## config.mk

```make
export PLATFORM = asap7
export DESIGN_NAME = colour_scan_scheduler
export DESIGN_NICKNAME = d
export VERILOG_FILES = /design/src/rtl/colour_scan_scheduler.sv
export SDC_FILE = /design/constraint.sdc
export NUM_CORES = 1
export LEC_CHECK = 0
export BUFFER_PORTS_ARGS = -buffer_cell BUFx3_ASAP7_75t_R
export CELL_PAD_IN_SITES_DETAIL_PLACEMENT = 1
export CELL_PAD_IN_SITES_GLOBAL_PLACEMENT = 1
export CORE_AREA = 1 1 13.4 13.6
export CORNER = TC
export CTS_CLUSTER_DIAMETER = 30
export DETAILED_ROUTE_END_ITERATION = 10
export DIE_AREA = 0 0 14.4 14.6
export PLACE_DENSITY = 0.9
export SETUP_SLACK_MARGIN = 15.0
export SLEW_MARGIN = 20
export SYNTH_ARGS = -nofsm -noshare
export SYNTH_HDL_FRONTEND = slang
export SYNTH_SLANG_ARGS = --single-unit
```

## constraint.sdc

```tcl
# times in ps, capacitances in fF
create_clock -name clk -period 295 [get_ports clk]
set_input_delay 59 -clock clk [delete_from_list [all_inputs] [get_ports clk]]
set_output_delay 59 -clock clk [all_outputs]
set_load 1 [all_outputs]
```

## src/rtl/colour_scan_scheduler.sv

```systemverilog
// Shares one TCS3200-style colour sensor between two requesters. Round-robin arbitration
// picks the owner. The scan runs red, blue and green windows, each after a settle gap.
// Edges are counted per window, the dominant colour is classified and a done pulse is returned.
//
// Ports:
//   clk, rst_n                   clock and asynchronous active-low reset
//   req[1:0]                     level scan request per requester, held until its done
//   grant[1:0], busy             one-hot sensor owner (00 when idle), busy = grant != 0
//   done                         1-cycle pulse when the owner's scan completes
//   result_colour                00 NONE, 01 RED, 10 GREEN, 11 BLUE (last completed scan)
//   red_cnt, blue_cnt, green_cnt window edge counts of the last completed scan
//   S0..S3                       sensor pins: S0/S1 fixed at 20% scaling, S2/S3 select the filter
//   signal                       sensor frequency output, asynchronous to clk
// Latency from grant rise to done is 3*(SETTLE_CYCLES+WINDOW_CYCLES)+1 cycles.
// A requester that drops req mid-scan aborts the scan silently.
module colour_scan_scheduler #(
  parameter int WINDOW_CYCLES = 100000,
  parameter int SETTLE_CYCLES = 1000,
  parameter int CNT_W         = 7,
  parameter int MIN_COUNT     = 4
) (
  input  logic             clk,
  input  logic             rst_n,
  input  logic [1:0]       req,
  output logic [1:0]       grant,
  output logic             busy,
  output logic             done,
  output logic [1:0]       result_colour,
  output logic [CNT_W-1:0] red_cnt,
  output logic [CNT_W-1:0] blue_cnt,
  output logic [CNT_W-1:0] green_cnt,
  output logic             S0,
  output logic             S1,
  output logic             S2,
  output logic             S3,
  input  logic             signal
);

  localparam int MAX_CYC = (WINDOW_CYCLES > SETTLE_CYCLES) ? WINDOW_CYCLES : SETTLE_CYCLES;
  localparam int TW      = $clog2(MAX_CYC + 1);
  localparam logic [TW-1:0]    SETTLE_LAST = TW'(SETTLE_CYCLES - 1);
  localparam logic [TW-1:0]    WINDOW_LAST = TW'(WINDOW_CYCLES - 1);
  localparam logic [CNT_W-1:0] CNT_MAX     = '1;
  localparam logic [CNT_W:0]   MIN_C       = (CNT_W+1)'(MIN_COUNT);

  localparam logic [1:0] COL_NONE  = 2'b00;
  localparam logic [1:0] COL_RED   = 2'b01;
  localparam logic [1:0] COL_GREEN = 2'b10;
  localparam logic [1:0] COL_BLUE  = 2'b11;

  typedef enum logic [2:0] {ST_IDLE, ST_SETTLE, ST_COUNT, ST_CLASSIFY, ST_DONE} state_t;
  typedef enum logic [1:0] {CH_RED, CH_BLUE, CH_GREEN} chan_t;

  state_t           state_q, state_d;
  chan_t            ch_q, ch_d;
  logic [TW-1:0]    timer_q, timer_d;
  logic [CNT_W-1:0] acc_q, acc_d;
  logic [CNT_W-1:0] red_sh_q, red_sh_d, blue_sh_q, blue_sh_d, green_sh_q, green_sh_d;
  logic [CNT_W-1:0] red_q, red_d, blue_q, blue_d, green_q, green_d;
  logic [1:0]       colour_q, colour_d;
  logic [1:0]       grant_q, grant_d;
  logic             busy_q, busy_d;
  logic             done_q, done_d;
  logic             rr_q, rr_d;
  logic             s2_q, s2_d, s3_q, s3_d;
  logic             sync1_q, sync1_d, sync2_q, sync2_d, sync3_q, sync3_d;

  logic             sig_rise;
  logic             pick_hi;
  logic             owner_live;
  logic [CNT_W-1:0] dom_cnt;
  logic [1:0]       cls_colour;

  // sync3 only holds the previous synchronised level for edge detection
  assign sig_rise   = sync2_q & ~sync3_q;
  // rr_q names the requester preferred on contention (the one not served last)
  assign pick_hi    = (req == 2'b11) ? rr_q : req[1];
  assign owner_live = |(req & grant_q);

  // Ties resolve R > G > B, hence the >= comparisons in that order
  always_comb begin
    if ((red_sh_q >= green_sh_q) && (red_sh_q >= blue_sh_q)) begin
      dom_cnt    = red_sh_q;
      cls_colour = COL_RED;
    end else if (green_sh_q >= blue_sh_q) begin
      dom_cnt    = green_sh_q;
      cls_colour = COL_GREEN;
    end else begin
      dom_cnt    = blue_sh_q;
      cls_colour = COL_BLUE;
    end
    if ({1'b0, dom_cnt} < MIN_C) cls_colour = COL_NONE;
  end

  always_comb begin
    state_d    = state_q;
    ch_d       = ch_q;
    timer_d    = timer_q;
    acc_d      = acc_q;
    red_sh_d   = red_sh_q;
    blue_sh_d  = blue_sh_q;
    green_sh_d = green_sh_q;
    red_d      = red_q;
    blue_d     = blue_q;
    green_d    = green_q;
    colour_d   = colour_q;
    grant_d    = grant_q;
    done_d     = 1'b0;
    rr_d       = rr_q;
    s2_d       = s2_q;
    s3_d       = s3_q;
    sync1_d    = signal;
    sync2_d    = sync1_q;
    sync3_d    = sync2_q;

    case (state_q)
      ST_IDLE: begin
        s2_d = 1'b0;
        s3_d = 1'b0;
        if (|req) begin
          grant_d = pick_hi ? 2'b10 : 2'b01;
          state_d = ST_SETTLE;
          ch_d    = CH_RED;
          timer_d = SETTLE_LAST;
          acc_d   = '0;
        end
      end
      ST_SETTLE: begin
        acc_d = '0;
        if (timer_q == '0) begin
          state_d = ST_COUNT;
          timer_d = WINDOW_LAST;
        end else begin
          timer_d = timer_q - TW'(1);
        end
      end
      ST_COUNT: begin
        if (sig_rise && (acc_q != CNT_MAX)) acc_d = acc_q + CNT_W'(1);
        if (timer_q == '0) begin
          // Window closes: capture this channel and move the filter on
          state_d = ST_SETTLE;
          timer_d = SETTLE_LAST;
          case (ch_q)
            CH_RED: begin
              red_sh_d = acc_d;
              ch_d     = CH_BLUE;
              s2_d     = 1'b0;
              s3_d     = 1'b1;
            end
            CH_BLUE: begin
              blue_sh_d = acc_d;
              ch_d      = CH_GREEN;
              s2_d      = 1'b1;
              s3_d      = 1'b1;
            end
            default: begin
              green_sh_d = acc_d;
              state_d    = ST_CLASSIFY;
              s2_d       = 1'b0;
              s3_d       = 1'b0;
            end
          endcase
        end else begin
          timer_d = timer_q - TW'(1);
        end
      end
      ST_CLASSIFY: begin
        // Counts and colour are published together so a reader never sees a mix of scans
        state_d  = ST_DONE;
        done_d   = 1'b1;
        colour_d = cls_colour;
        red_d    = red_sh_q;
        blue_d   = blue_sh_q;
        green_d  = green_sh_q;
      end
      ST_DONE: begin
        state_d = ST_IDLE;
        grant_d = 2'b00;
        rr_d    = ~grant_q[1];
      end
      default: begin
        state_d = ST_IDLE;
        grant_d = 2'b00;
      end
    endcase

    // Owner withdrew: drop the scan, keep the last published results and the rr pointer
    if (((state_q == ST_SETTLE) || (state_q == ST_COUNT) || (state_q == ST_CLASSIFY)) &&
        !owner_live) begin
      state_d  = ST_IDLE;
      grant_d  = 2'b00;
      done_d   = 1'b0;
      s2_d     = 1'b0;
      s3_d     = 1'b0;
      colour_d = colour_q;
      red_d    = red_q;
      blue_d   = blue_q;
      green_d  = green_q;
    end

    busy_d = |grant_d;
  end

  always_ff @(posedge clk or negedge rst_n) begin
    if (!rst_n) begin
      state_q    <= ST_IDLE;
      ch_q       <= CH_RED;
      timer_q    <= '0;
      acc_q      <= '0;
      red_sh_q   <= '0;
      blue_sh_q  <= '0;
      green_sh_q <= '0;
      red_q      <= '0;
      blue_q     <= '0;
      green_q    <= '0;
      colour_q   <= COL_NONE;
      grant_q    <= 2'b00;
      busy_q     <= 1'b0;
      done_q     <= 1'b0;
      rr_q       <= 1'b0;
      s2_q       <= 1'b0;
      s3_q       <= 1'b0;
      sync1_q    <= 1'b0;
      sync2_q    <= 1'b0;
      sync3_q    <= 1'b0;
    end else begin
      state_q    <= state_d;
      ch_q       <= ch_d;
      timer_q    <= timer_d;
      acc_q      <= acc_d;
      red_sh_q   <= red_sh_d;
      blue_sh_q  <= blue_sh_d;
      green_sh_q <= green_sh_d;
      red_q      <= red_d;
      blue_q     <= blue_d;
      green_q    <= green_d;
      colour_q   <= colour_d;
      grant_q    <= grant_d;
      busy_q     <= busy_d;
      done_q     <= done_d;
      rr_q       <= rr_d;
      s2_q       <= s2_d;
      s3_q       <= s3_d;
      sync1_q    <= sync1_d;
      sync2_q    <= sync2_d;
      sync3_q    <= sync3_d;
    end
  end

  assign grant         = grant_q;
  assign busy          = busy_q;
  assign done          = done_q;
  assign result_colour = colour_q;
  assign red_cnt       = red_q;
  assign blue_cnt      = blue_q;
  assign green_cnt     = green_q;
  // 20% output scaling regardless of reset
  assign S0            = 1'b1;
  assign S1            = 1'b0;
  assign S2            = s2_q;
  assign S3            = s3_q;

endmodule

```

==> out/qor.yml, run 1 <==
clk_latency_ps: 68
wl_m4_um: 102
htreeDepth: 3
wl_m3_um: 880
cts_tree: "done"
synth.area.top_cells: "DFFASRHQNx1, OA21x2, NAND2x1"
drive_gt1_share_pct: 41.4
synth_top_cell_area_share_pct: 46.3
use_m4_pct: 1.98
io_buffer_count: 33
nets: 662
detail_route.wl_per_cell_um: 2.04
drc: 0
relSlewSlack_pct: 66.6
die_area_um2: 210
dp_worst_setup_slack_ps: -0.659
yosys.cell_count.top_type: "DFFASRHQNx1"
fill_cells: 1066
p_seq_share_pct: 37.3
overflow: 0
ys_seq_elements: 83
grt_max_degree: 51
cts_buffers: 9
gp_congestion: 0.545
cp_data_required_time_ps: 346
hpwl_um: 1090
power_leakage_nw: 84.2
path_class: "register to register"
clock_path_buffers: 2
die_h_um: 14.6
final_hold_viol_count: 0
finClkSkew_ps: 6.17
syn_to_final_growth_pct: 27.3
p_clk_share_pct: 33.5
rsz0062_at_grt: "yes"
min_period_over_period_pct: 102
reg2reg_from: "timer_q[6]"
p_sw_w: 0.000249
io_pins: 36
rows: 46
tightestPinTransition_ps: 107
ir_drop_mv: 2.38
synthTopCellsByCount: "DFFASRHQNx1, NAND2x1, INVx1"
grt_busiest_layer: "M3"
cpMaxStageDelayCell: "DFFASRHQNx1"
endpoint_kind: "register"
cpMostUsedCell: "NAND2x2"
path_delay_family: "simple AND/OR/NAND/NOR gates"
via_per_inst: 6.47
synth_cell_types: 44
status: "complete, but fails checks"
cts_root_buf: "BUFx4"
grt.m2_usage_pct: 17.6
synth_top_cell_by_area: "DFFASRHQNx1"
postSynthCellCount: 466
maxCapViolations: 0
p_total_w: 0.000616
failed_checks: "setup timing"
fmax_mhz: 3330
ys_async_sr_fraction_pct: 100
setup_viol: 16
pwr-share-comb_pct: 29.2
drtIter0Drc: 95
setup_slack_ps: -4.96
critPathArrivalTime_ps: 351
hp-class: "input pin to asynchronous set/reset pin"
vias: 4882
yosysSeqAreaShare_pct: 46.3
startpoint: "timer_q[6]"
globalRoutem3Util_pct: 21.3
ys_warn_count: 1
p_int_w: 0.000367
timing.final.max_slew_violations: 0
clock-sinks: 83
wl_m2_um: 516
slowest_delay_ps: 67
start_kind: "register"
dr.pass1.iters: 4
ant_nets: 0
grt_usage_pct: 9.02
drt-total-wl_um: 1540
path_cells: "AND4x1 > AND3x1 > AND3x4 > NAND2x2 > OR3x1 > BUFx6f > NAND2x2 > OA21x2"
period_needed_ps: 300
clk_pin_slew_ps: 30
die_w_um: 14.4
syn_area_um2: 68.0
path_max_fanout: 14
start_util_pct: 44.3
power_density_nw_per_um2: 7120
grt_pass1_wl_um: 2400
cp.buffers_inverters: 1
num_antenna_cells: 0
fp.coreArea_um2: 154
avgSynthCellArea_um2: 0.146
synth_ff_type: "DFFASRHQNx1"
switching_share_pct: 40.4
grt_pass1_vias: 4767
[path summary, 6_finish.rpt]
kind                       slack, ps          endpoint  cells after the start
max in group asynchronous        176        state_q[0]                      3
min in group clk                  23           sync1_q                      3
min                               16  result_colour[0]                      2
max                               -5      blue_sh_q[1]                      8
max reg2reg                       -5      blue_sh_q[1]                      8
min reg2reg                       46           sync2_q                      1
[kinds of logic after synthesis]
family,after synthesis,share of synthesized area [%]
buf+inv,88,7.53
other cells,2,0.129
fa+ha+maj,1,0.193
compound gates,127,21.5
xor+xnor,21,5.00
flops,83,46.3
simple gates,144,19.4
[cell usage in the layout (no fill, tap or decap), types with 7 or more instances in the layout]
cell | netlist | layout
AND3x1 | 15 | 14
INVx1 | 63 | 62
TIEHIx1 | 1 | 84
AO22x1 | 7 | 7
OA211x2 | 10 | 10
BUFx4 | 0 | 9
AOI21x1 | 8 | 8
BUFx6f | 4 | 7
DFFASRHQNx1 | 83 | 83
XNOR2x2 | 16 | 16
BUFx3 | 4 | 108
AO21x1 | 20 | 20
AND2x2 | 22 | 18
OA21x2 | 56 | 56
OAI21x1 | 7 | 7
NAND2x1 | 64 | 59
NOR2x1 | 12 | 12
[metrics by stage]
| stage | instance area, um2 | hold WS (ps) | utilization, % | TNS, ps | instances |
|---|---|---|---|---|---|
| 2_1_floorplan | 72.2 | 37.8 | - | -274 | 549 |
| 3_3_place_gp | 81.3 | 46.7 | 52.9 | 0 | 714 |
| 3_5_place_dp | 81.3 | 47.6 | 52.9 | -0.659 | 714 |
| 4_1_cts | 85.1 | 3.67 | 55.4 | -10.7 | 744 |
| 5_1_grt | 86.5 | 13.8 | 56.3 | -187 | 754 |
| 6_report | 86.5 | 15.8 | 56.3 | -40.5 | 754 |
[metal layers]
metal / vias up / share of wire [%]
M6: 0 / 0
M1: 1834 / -
M5: 0 / 2.4
M2: 2785 / 34
M3: 225 / 57
M7: - / 0
M4: 38 / 6.6
[layout make-up]
cell class / count / area (um2) / area share [%]
flip-flops and latches: 83 / 31.5 / 36.4
tie cells: 85 / 3.72 / 4.30
repair buffers: 121 / 11.3 / 13.0
inverters: 63 / 2.78 / 3.22
multi-input cells: 294 / 32.4 / 37.4
clock buffers: 9 / 0.919 / 1.06
clock inverters: 7 / 1.34 / 1.55
well taps: 92 / 2.68 / 3.10
[power by group through the flow]
stage	clock (W)	combinational (W)	sequential, W
3_5_place_dp	0	0.000170	0.000237
3_3_place_gp	0	0.000166	0.000237
6_report	0.000206	0.000180	0.000230
5_1_grt	0.000219	0.000188	0.000230
4_1_cts	0.000209	0.000172	0.000230
2_1_floorplan	0	0.000122	0.000237
[repair_timing]
action | CTS | global route
resized for setup | 9 | 7
gates cloned | 1 | 0
pin swaps | 10 | 15
endpoints found under the hold margin | 2 | 1
setup buffers | 11 | 9
hold buffers | 2 | 1
setup endpoints to repair | 42 | 57
[state kept, by name, indices dropped and copies added (netlist names)]
signal and cells:
S2 1, grant 2, green_sh_q 7, done 1, sync1_q 1, red_sh_q 7
result_colour 2, ch_q 2, blue_cnt 7, sync3_q 1, green_cnt 7, busy 1
rr_q 1, acc_q 7, blue_sh_q 7, red_cnt 7, sync2_q 1, state_q 3
S3 1, timer_q 17
Note: power is estimated with default switching activity, not from simulation.
==> run 2: changes to the inputs <==
--- a/config.mk
+++ b/config.mk
@@ -5,15 +5,16 @@
 export SDC_FILE = /design/constraint.sdc
 export NUM_CORES = 1
 export LEC_CHECK = 0
+export ABC_AREA = 1
 export BUFFER_PORTS_ARGS = -buffer_cell BUFx3_ASAP7_75t_R
 export CELL_PAD_IN_SITES_DETAIL_PLACEMENT = 1
 export CELL_PAD_IN_SITES_GLOBAL_PLACEMENT = 1
-export CORE_AREA = 1 1 13.4 13.6
+export CORE_AREA = 1 1 13.9 14.1
 export CORNER = TC
 export CTS_CLUSTER_DIAMETER = 30
 export DETAILED_ROUTE_END_ITERATION = 10
-export DIE_AREA = 0 0 14.4 14.6
-export PLACE_DENSITY = 0.9
+export DIE_AREA = 0 0 14.9 15.1
+export PLACE_DENSITY = 0.89
 export SETUP_SLACK_MARGIN = 15.0
 export SLEW_MARGIN = 20
 export SYNTH_ARGS = -nofsm -noshare
==> run 2 against run 1 <==
The flow now finishes without violations; via count rose by 4.3%; sequential power increased by 62%; critical path depth unchanged; utilization is 1.9 points lower; synthesized cell count is 14% higher; clock skew down 1.9 ps; synthesized area increased by 6.9%; setup slack better by 19 ps; sequential cell count stayed put; sequential share of layout area is 1.6 points lower; worst hold slack worse by 10 ps; clock power about the same; critical endpoint is now timer_q[8].
==> out/qor.yml, run 2 <==
synth_ff_type: "DFFASRHQNx1"
timing.final.max_slew_violations: 0
ant_nets: 0
r2r_end: "timer_q[8]"
synth.area.top_cells: "DFFASRHQNx1, NOR2x1, AO21x1"
synth_compound_area_share_pct: 19.4
grt_pass1_wl_um: 2400
regMostFlops: "timer_q"
rsz0062_at_grt: "yes"
syn_area_um2: 72.7
syn_to_final_growth_pct: 24.7
die_area_um2: 225
fmax_mhz: 3560
vias: 5093
clock-sinks: 83
grt_usage_pct: 8.20
grt_max_degree: 69
drive_gt1_share_pct: 27.4
postSynthCellCount: 533
final_hold_viol_count: 0
yosys.cell_count.top_type: "NOR2x1"
synth_top_cell_area_share_pct: 43.3
final_cell_area_um2: 90.6
overflow: 0
path_delay_family: "flip-flops"
finalSetupTns_ps: 0
clk_pin_slew_ps: 24
start_kind: "register"
layout_common_cells: "BUFx3, TIEHIx1, DFFASRHQNx1"
relSlewSlack_pct: 50.8
detail_route.wl_per_cell_um: 1.84
maxCapViolations: 0
wl_m2_um: 540
critPathArrivalTime_ps: 329
synth_top_cell_by_area: "DFFASRHQNx1"
period_needed_ps: 281
htreeDepth: 3
placed_cell_area_um2: 85.0
cp.buffers_inverters: 2
synthAdderAreaFrac_pct: 0
setup_viol: 0
drtIter0Drc: 103
reg2reg_from: "state_q[0]"
nets: 719
die_h_um: 15.1
synth_cell_types: 35
drc: 0
hpwl_um: 1100
dr.pass1.iters: 2
hp-class: "input pin to asynchronous set/reset pin"
synth_comb_area_leader: "simple AND/OR/NAND/NOR gates"
rows: 48
fp.coreArea_um2: 167
clk_latency_ps: 64
rr_worst_depth: 8
cpMaxStageDelayCell: "DFFASRHQNx1"
ys_warn_count: 1
cts_root_buf: "BUFx4"
gp_congestion: 0.569
ys_seq_elements: 83
ys_async_sr_fraction_pct: 100
io_pins: 36
io_buffer_count: 33
synthTopCellsByCount: "NOR2x1, DFFASRHQNx1, INVx1"
slowest_delay_ps: 83
path_max_fanout: 8
endpoint_kind: "register"
tightestPinTransition_ps: 157
yosys.area_share.simple_pct: 26.3
path_class: "register to register"
num_antenna_cells: 0
fin_util_pct: 54.4
start_util_pct: 43.6
via_per_inst: 6.26
finClkSkew_ps: 4.29
status: "finished, final reports clean"
wl_m3_um: 841
fill_cells: 1183
ir_drop_mv: 3.07
power_leakage_nw: 79.5
yosysSeqAreaShare_pct: 43.3
min_period_over_period_pct: 95.3
avgSynthCellArea_um2: 0.136
reg2reg_slack_ps: 14
clock_path_buffers: 2
die_w_um: 14.9
cts_tree: "done"
synth_xor_area_share_pct: 3.97
grt_pass1_vias: 5016
final_common_cell: "BUFx3"
drt-total-wl_um: 1500
wl_m4_um: 81
cts_buffers: 9
path_cells: "BUFx3 > OA21x2 > NAND2x2 > BUFx4f > NOR2x1 > AOI21x1 > AO21x1 > AO21x2"
largest_reg_flops: 17
cp_data_required_time_ps: 343
power_density_nw_per_um2: 11600
-- run 2: where the power goes --
group	switching, W	internal, W	total, W
clock network	0.000108	0.0000995	0.000207
logic	0.000256	0.000220	0.000476
registers	0.0000433	0.000328	0.000372
total	0.000407	0.000648	0.00106
-- run 2: kinds of logic (layout without fill, tap and decap cells) --
logic type,count (synthesis),count (layout)
DFF,83,83
xor gates and xnor gates,18,18
and+or+nand+nor,201,202
other,2,85
AOI/OAI and AO/OA,132,132
buffers and inverters,97,198
-- run 2: what timing repair did --
action,4_1_cts,5_1_grt
cloned,1,0
hold endpoints to repair,16,0
hold buffers,2,0
gates resized for setup,7,13
setup buffers,15,14
pin swaps,7,11
setup endpoints to repair,21,33
-- run 2: worst max-delay path by stage --
stage | startpoint | endpoint | slack [ps] | cells after the start
final | state_q[0] | timer_q[8] | 14 | 8
after floorplan | timer_q[7] | timer_q[5] | 1 | 8
after CTS | state_q[1] | timer_q[12] | 13 | 9
after global placement | timer_q[7] | red_sh_q[1] | 10 | 7
after global routing | timer_q[3] | timer_q[5] | 6 | 8
after detailed placement | state_q[0] | timer_q[4] | 5 | 8
-- run 2: area by class of cell --
class	instances	area [um2]	area share [%]
multi-input cells	352	37.4	41.3
flip-flops and latches	83	31.5	34.7
repair buffers	104	9.89	10.9
tie cells	85	3.72	4.10
inverters	79	3.63	4.01
well taps	96	2.80	3.09
clock buffers	14	1.62	1.79
clock inverters	1	0.0729	0.0805
-- run 2: per-stage QoR --
| stage | setup WS (ps) | hold WS (ps) | std cells | power (W) |
|---|---|---|---|---|
| finish | 13.9 | 5.62 | 814 | 0.00106 |
| global route | 5.53 | 2.52 | 814 | 0.00110 |
| CTS | 13.3 | 5.96 | 800 | 0.00104 |
| detailed placement | 5.45 | 47.8 | 767 | 0.000816 |
| global placement | 9.74 | 47.0 | 767 | 0.000805 |
| floorplan | 1.06 | 37.8 | 616 | 0.000686 |
-- run 2: per-layer routing --
layer  global-route usage, %  part of all wire [%]  up-vias
M2                      16.6                    36     2883
M1                         -                     -     1972
M4                      1.63                   5.4       32
M3                      19.0                    56      206
M6                         0                     0        0
M5                      2.17                   2.1        0
M7                         0                     0        -
==> run 3: changes to the inputs <==
--- a/config.mk
+++ b/config.mk
@@ -15,6 +15,7 @@
 export DETAILED_ROUTE_END_ITERATION = 10
 export DIE_AREA = 0 0 14.9 15.1
 export PLACE_DENSITY = 0.89
+export RECOVER_POWER = 25
 export SETUP_SLACK_MARGIN = 15.0
 export SLEW_MARGIN = 20
 export SYNTH_ARGS = -nofsm -noshare
==> run 3 against run 2 <==
The run now ends with slew limit unresolved; clock-buffer cell count is the same; first-iteration DRC count is the same; sequential cell count is the same; setup slack is the same; clock skew is essentially flat; via count is essentially flat; sequential share of layout area is essentially flat; power is essentially flat; clock power is essentially flat; global-route usage is the same; register-to-register slack is essentially flat; final cell count is the same; critical path type unchanged.
==> out/qor.yml, run 3 (synthesis results as in run 2) <==
fp.coreArea_um2: 167
placed_cell_area_um2: 85.0
hp-class: "input pin to register"
start_kind: "register"
setup_slack_ps: 13.9
clk_pin_slew_ps: 24
clock_path_buffers: 2
drt-total-wl_um: 1500
switching_share_pct: 38.6
finClkSkew_ps: 4.29
ir_drop_mv: 3.07
slowest_delay_ps: 83
num_antenna_cells: 0
via_per_inst: 6.25
layout_common_cells: "BUFx3, TIEHIx1, DFFASRHQNx1"
power_density_nw_per_um2: 11700
grt_max_degree: 69
io_buffer_count: 33
holdWs_ps: 10.6
io_pins: 36
start_util_pct: 43.6
path_class: "register to register"
p_total_w: 0.00105
drc: 0
gp_congestion: 0.569
final_common_cell: "BUFx3"
grt_pass1_vias: 5016
maxCapViolations: 0
nets: 719
cts_tree: "done"
grt_usage_pct: 8.20
path_cells: "BUFx3 > OA21x2 > NAND2x2 > BUFx4f > NOR2x1 > AOI21x1 > AO21x1 > AO21x2"
cp.buffers_inverters: 2
critPathArrivalTime_ps: 329
clk_latency_ps: 64
drive_gt1_share_pct: 27.4
min_period_over_period_pct: 95.3
relSlewSlack_pct: -2.05
cts_buffers: 9
rows: 48
final_hold_viol_count: 0
startpoint: "state_q[0]"
finalSetupTns_ps: 0
cpMaxStageDelayCell: "DFFASRHQNx1"
cts_root_buf: "BUFx4"
syn_to_final_growth_pct: 24.6
die_area_um2: 225
detail_route.wl_per_cell_um: 1.84
clock-sinks: 83
cp_data_required_time_ps: 343
path_max_fanout: 8
regMostFlops: "timer_q"
failed_checks: "slew limit"
rsz0062_at_grt: "yes"
tightestPinTransition_ps: 327
power_leakage_nw: 79.3
largest_reg_flops: 17
timing.final.max_slew_violations: 33
path_delay_family: "flip-flops"
die_h_um: 15.1
reg2reg_from: "state_q[0]"
htreeDepth: 3
period_needed_ps: 281
ant_nets: 0
dp_worst_setup_slack_ps: 5.45
fmax_mhz: 3560
hold_path.startpoint: "signal"
final_cell_area_um2: 90.5
grt_pass1_wl_um: 2400
p_clk_share_pct: 19.7
vias: 5091
hpwl_um: 1100
p_seq_share_pct: 35.3
fill_cells: 1184
endpoint_kind: "register"
p_sw_w: 0.000407
pwr-share-comb_pct: 45.1
overflow: 0
setup_viol: 0
drtIter0Drc: 103
dr.pass1.iters: 2
p_int_w: 0.000648
status: "complete, but fails checks"
die_w_um: 14.9
-- run 3: cell types whose count changed in the layout (fill, tap and decap cells not counted) --
cell | before | now
BUFx6f | 7 | 6
BUFx3 | 92 | 90
BUFx2 | 4 | 7
-- run 3: through the flow --
stage | util (%) | instances
after floorplan | - | 616
after global placement | 51.0 | 767
after detailed placement | 51.0 | 767
after CTS | 53.2 | 800
after global routing | 54.3 | 814
final | 54.3 | 814
-- run 3: path summary, 6_finish.rpt --
kind,endpoint,slack [ps],cells past startpoint
hold / removal,sync1_q,11,2
max in group asynchronous,S3,95,3
hold reg to reg,sync2_q,47,1
setup reg to reg,timer_q[8],14,8
min in group asynchronous,sync1_q,12,2
setup / recovery,timer_q[8],14,8
-- run 3: routing by layer --
layer / global-route usage [%] / wire (um) / part of all wire [%] / vias up
M7: 0 / 0 / 0 / -
M6: 0 / 0 / 0 / 0
M5: 2.17 / 32 / 2.1 / 0
M4: 1.63 / 81 / 5.4 / 32
M3: 19.0 / 841 / 56 / 206
M2: 16.6 / 540 / 36 / 2881
M1: - / - / - / 1972
-- run 3: final cells by class --
| class | instances | area [um2] | area share (%) |
|---|---|---|---|
| Sequential cell | 83 | 31.5 | 34.8 |
| Tap cell | 96 | 2.80 | 3.09 |
| Tie cell | 85 | 3.72 | 4.11 |
| Timing Repair Buffer | 104 | 9.78 | 10.8 |
| Multi-Input combinational cell | 352 | 37.4 | 41.3 |
| Clock buffer | 14 | 1.62 | 1.79 |
| Inverter | 79 | 3.63 | 4.01 |
| Clock inverter | 1 | 0.0729 | 0.0806 |
-- run 3: timing repair --
item | in CTS | in global routing
pin swaps | 7 | 11
endpoints found under the hold margin | 16 | 0
hold buffers | 2 | 0
gates cloned | 1 | 0
setup endpoints to repair | 21 | 33
setup buffers | 15 | 14
resized for setup | 7 | 13
-- run 3: power by group through the flow --
| stage | Clock, W | Combinational, W | Sequential (W) |
|---|---|---|---|
| floorplan | 0 | 0.000312 | 0.000374 |
| global placement | 0 | 0.000429 | 0.000376 |
| detailed placement | 0 | 0.000437 | 0.000379 |
| CTS | 0.000210 | 0.000457 | 0.000371 |
| global route | 0.000221 | 0.000501 | 0.000376 |
| finish | 0.000207 | 0.000476 | 0.000372 |
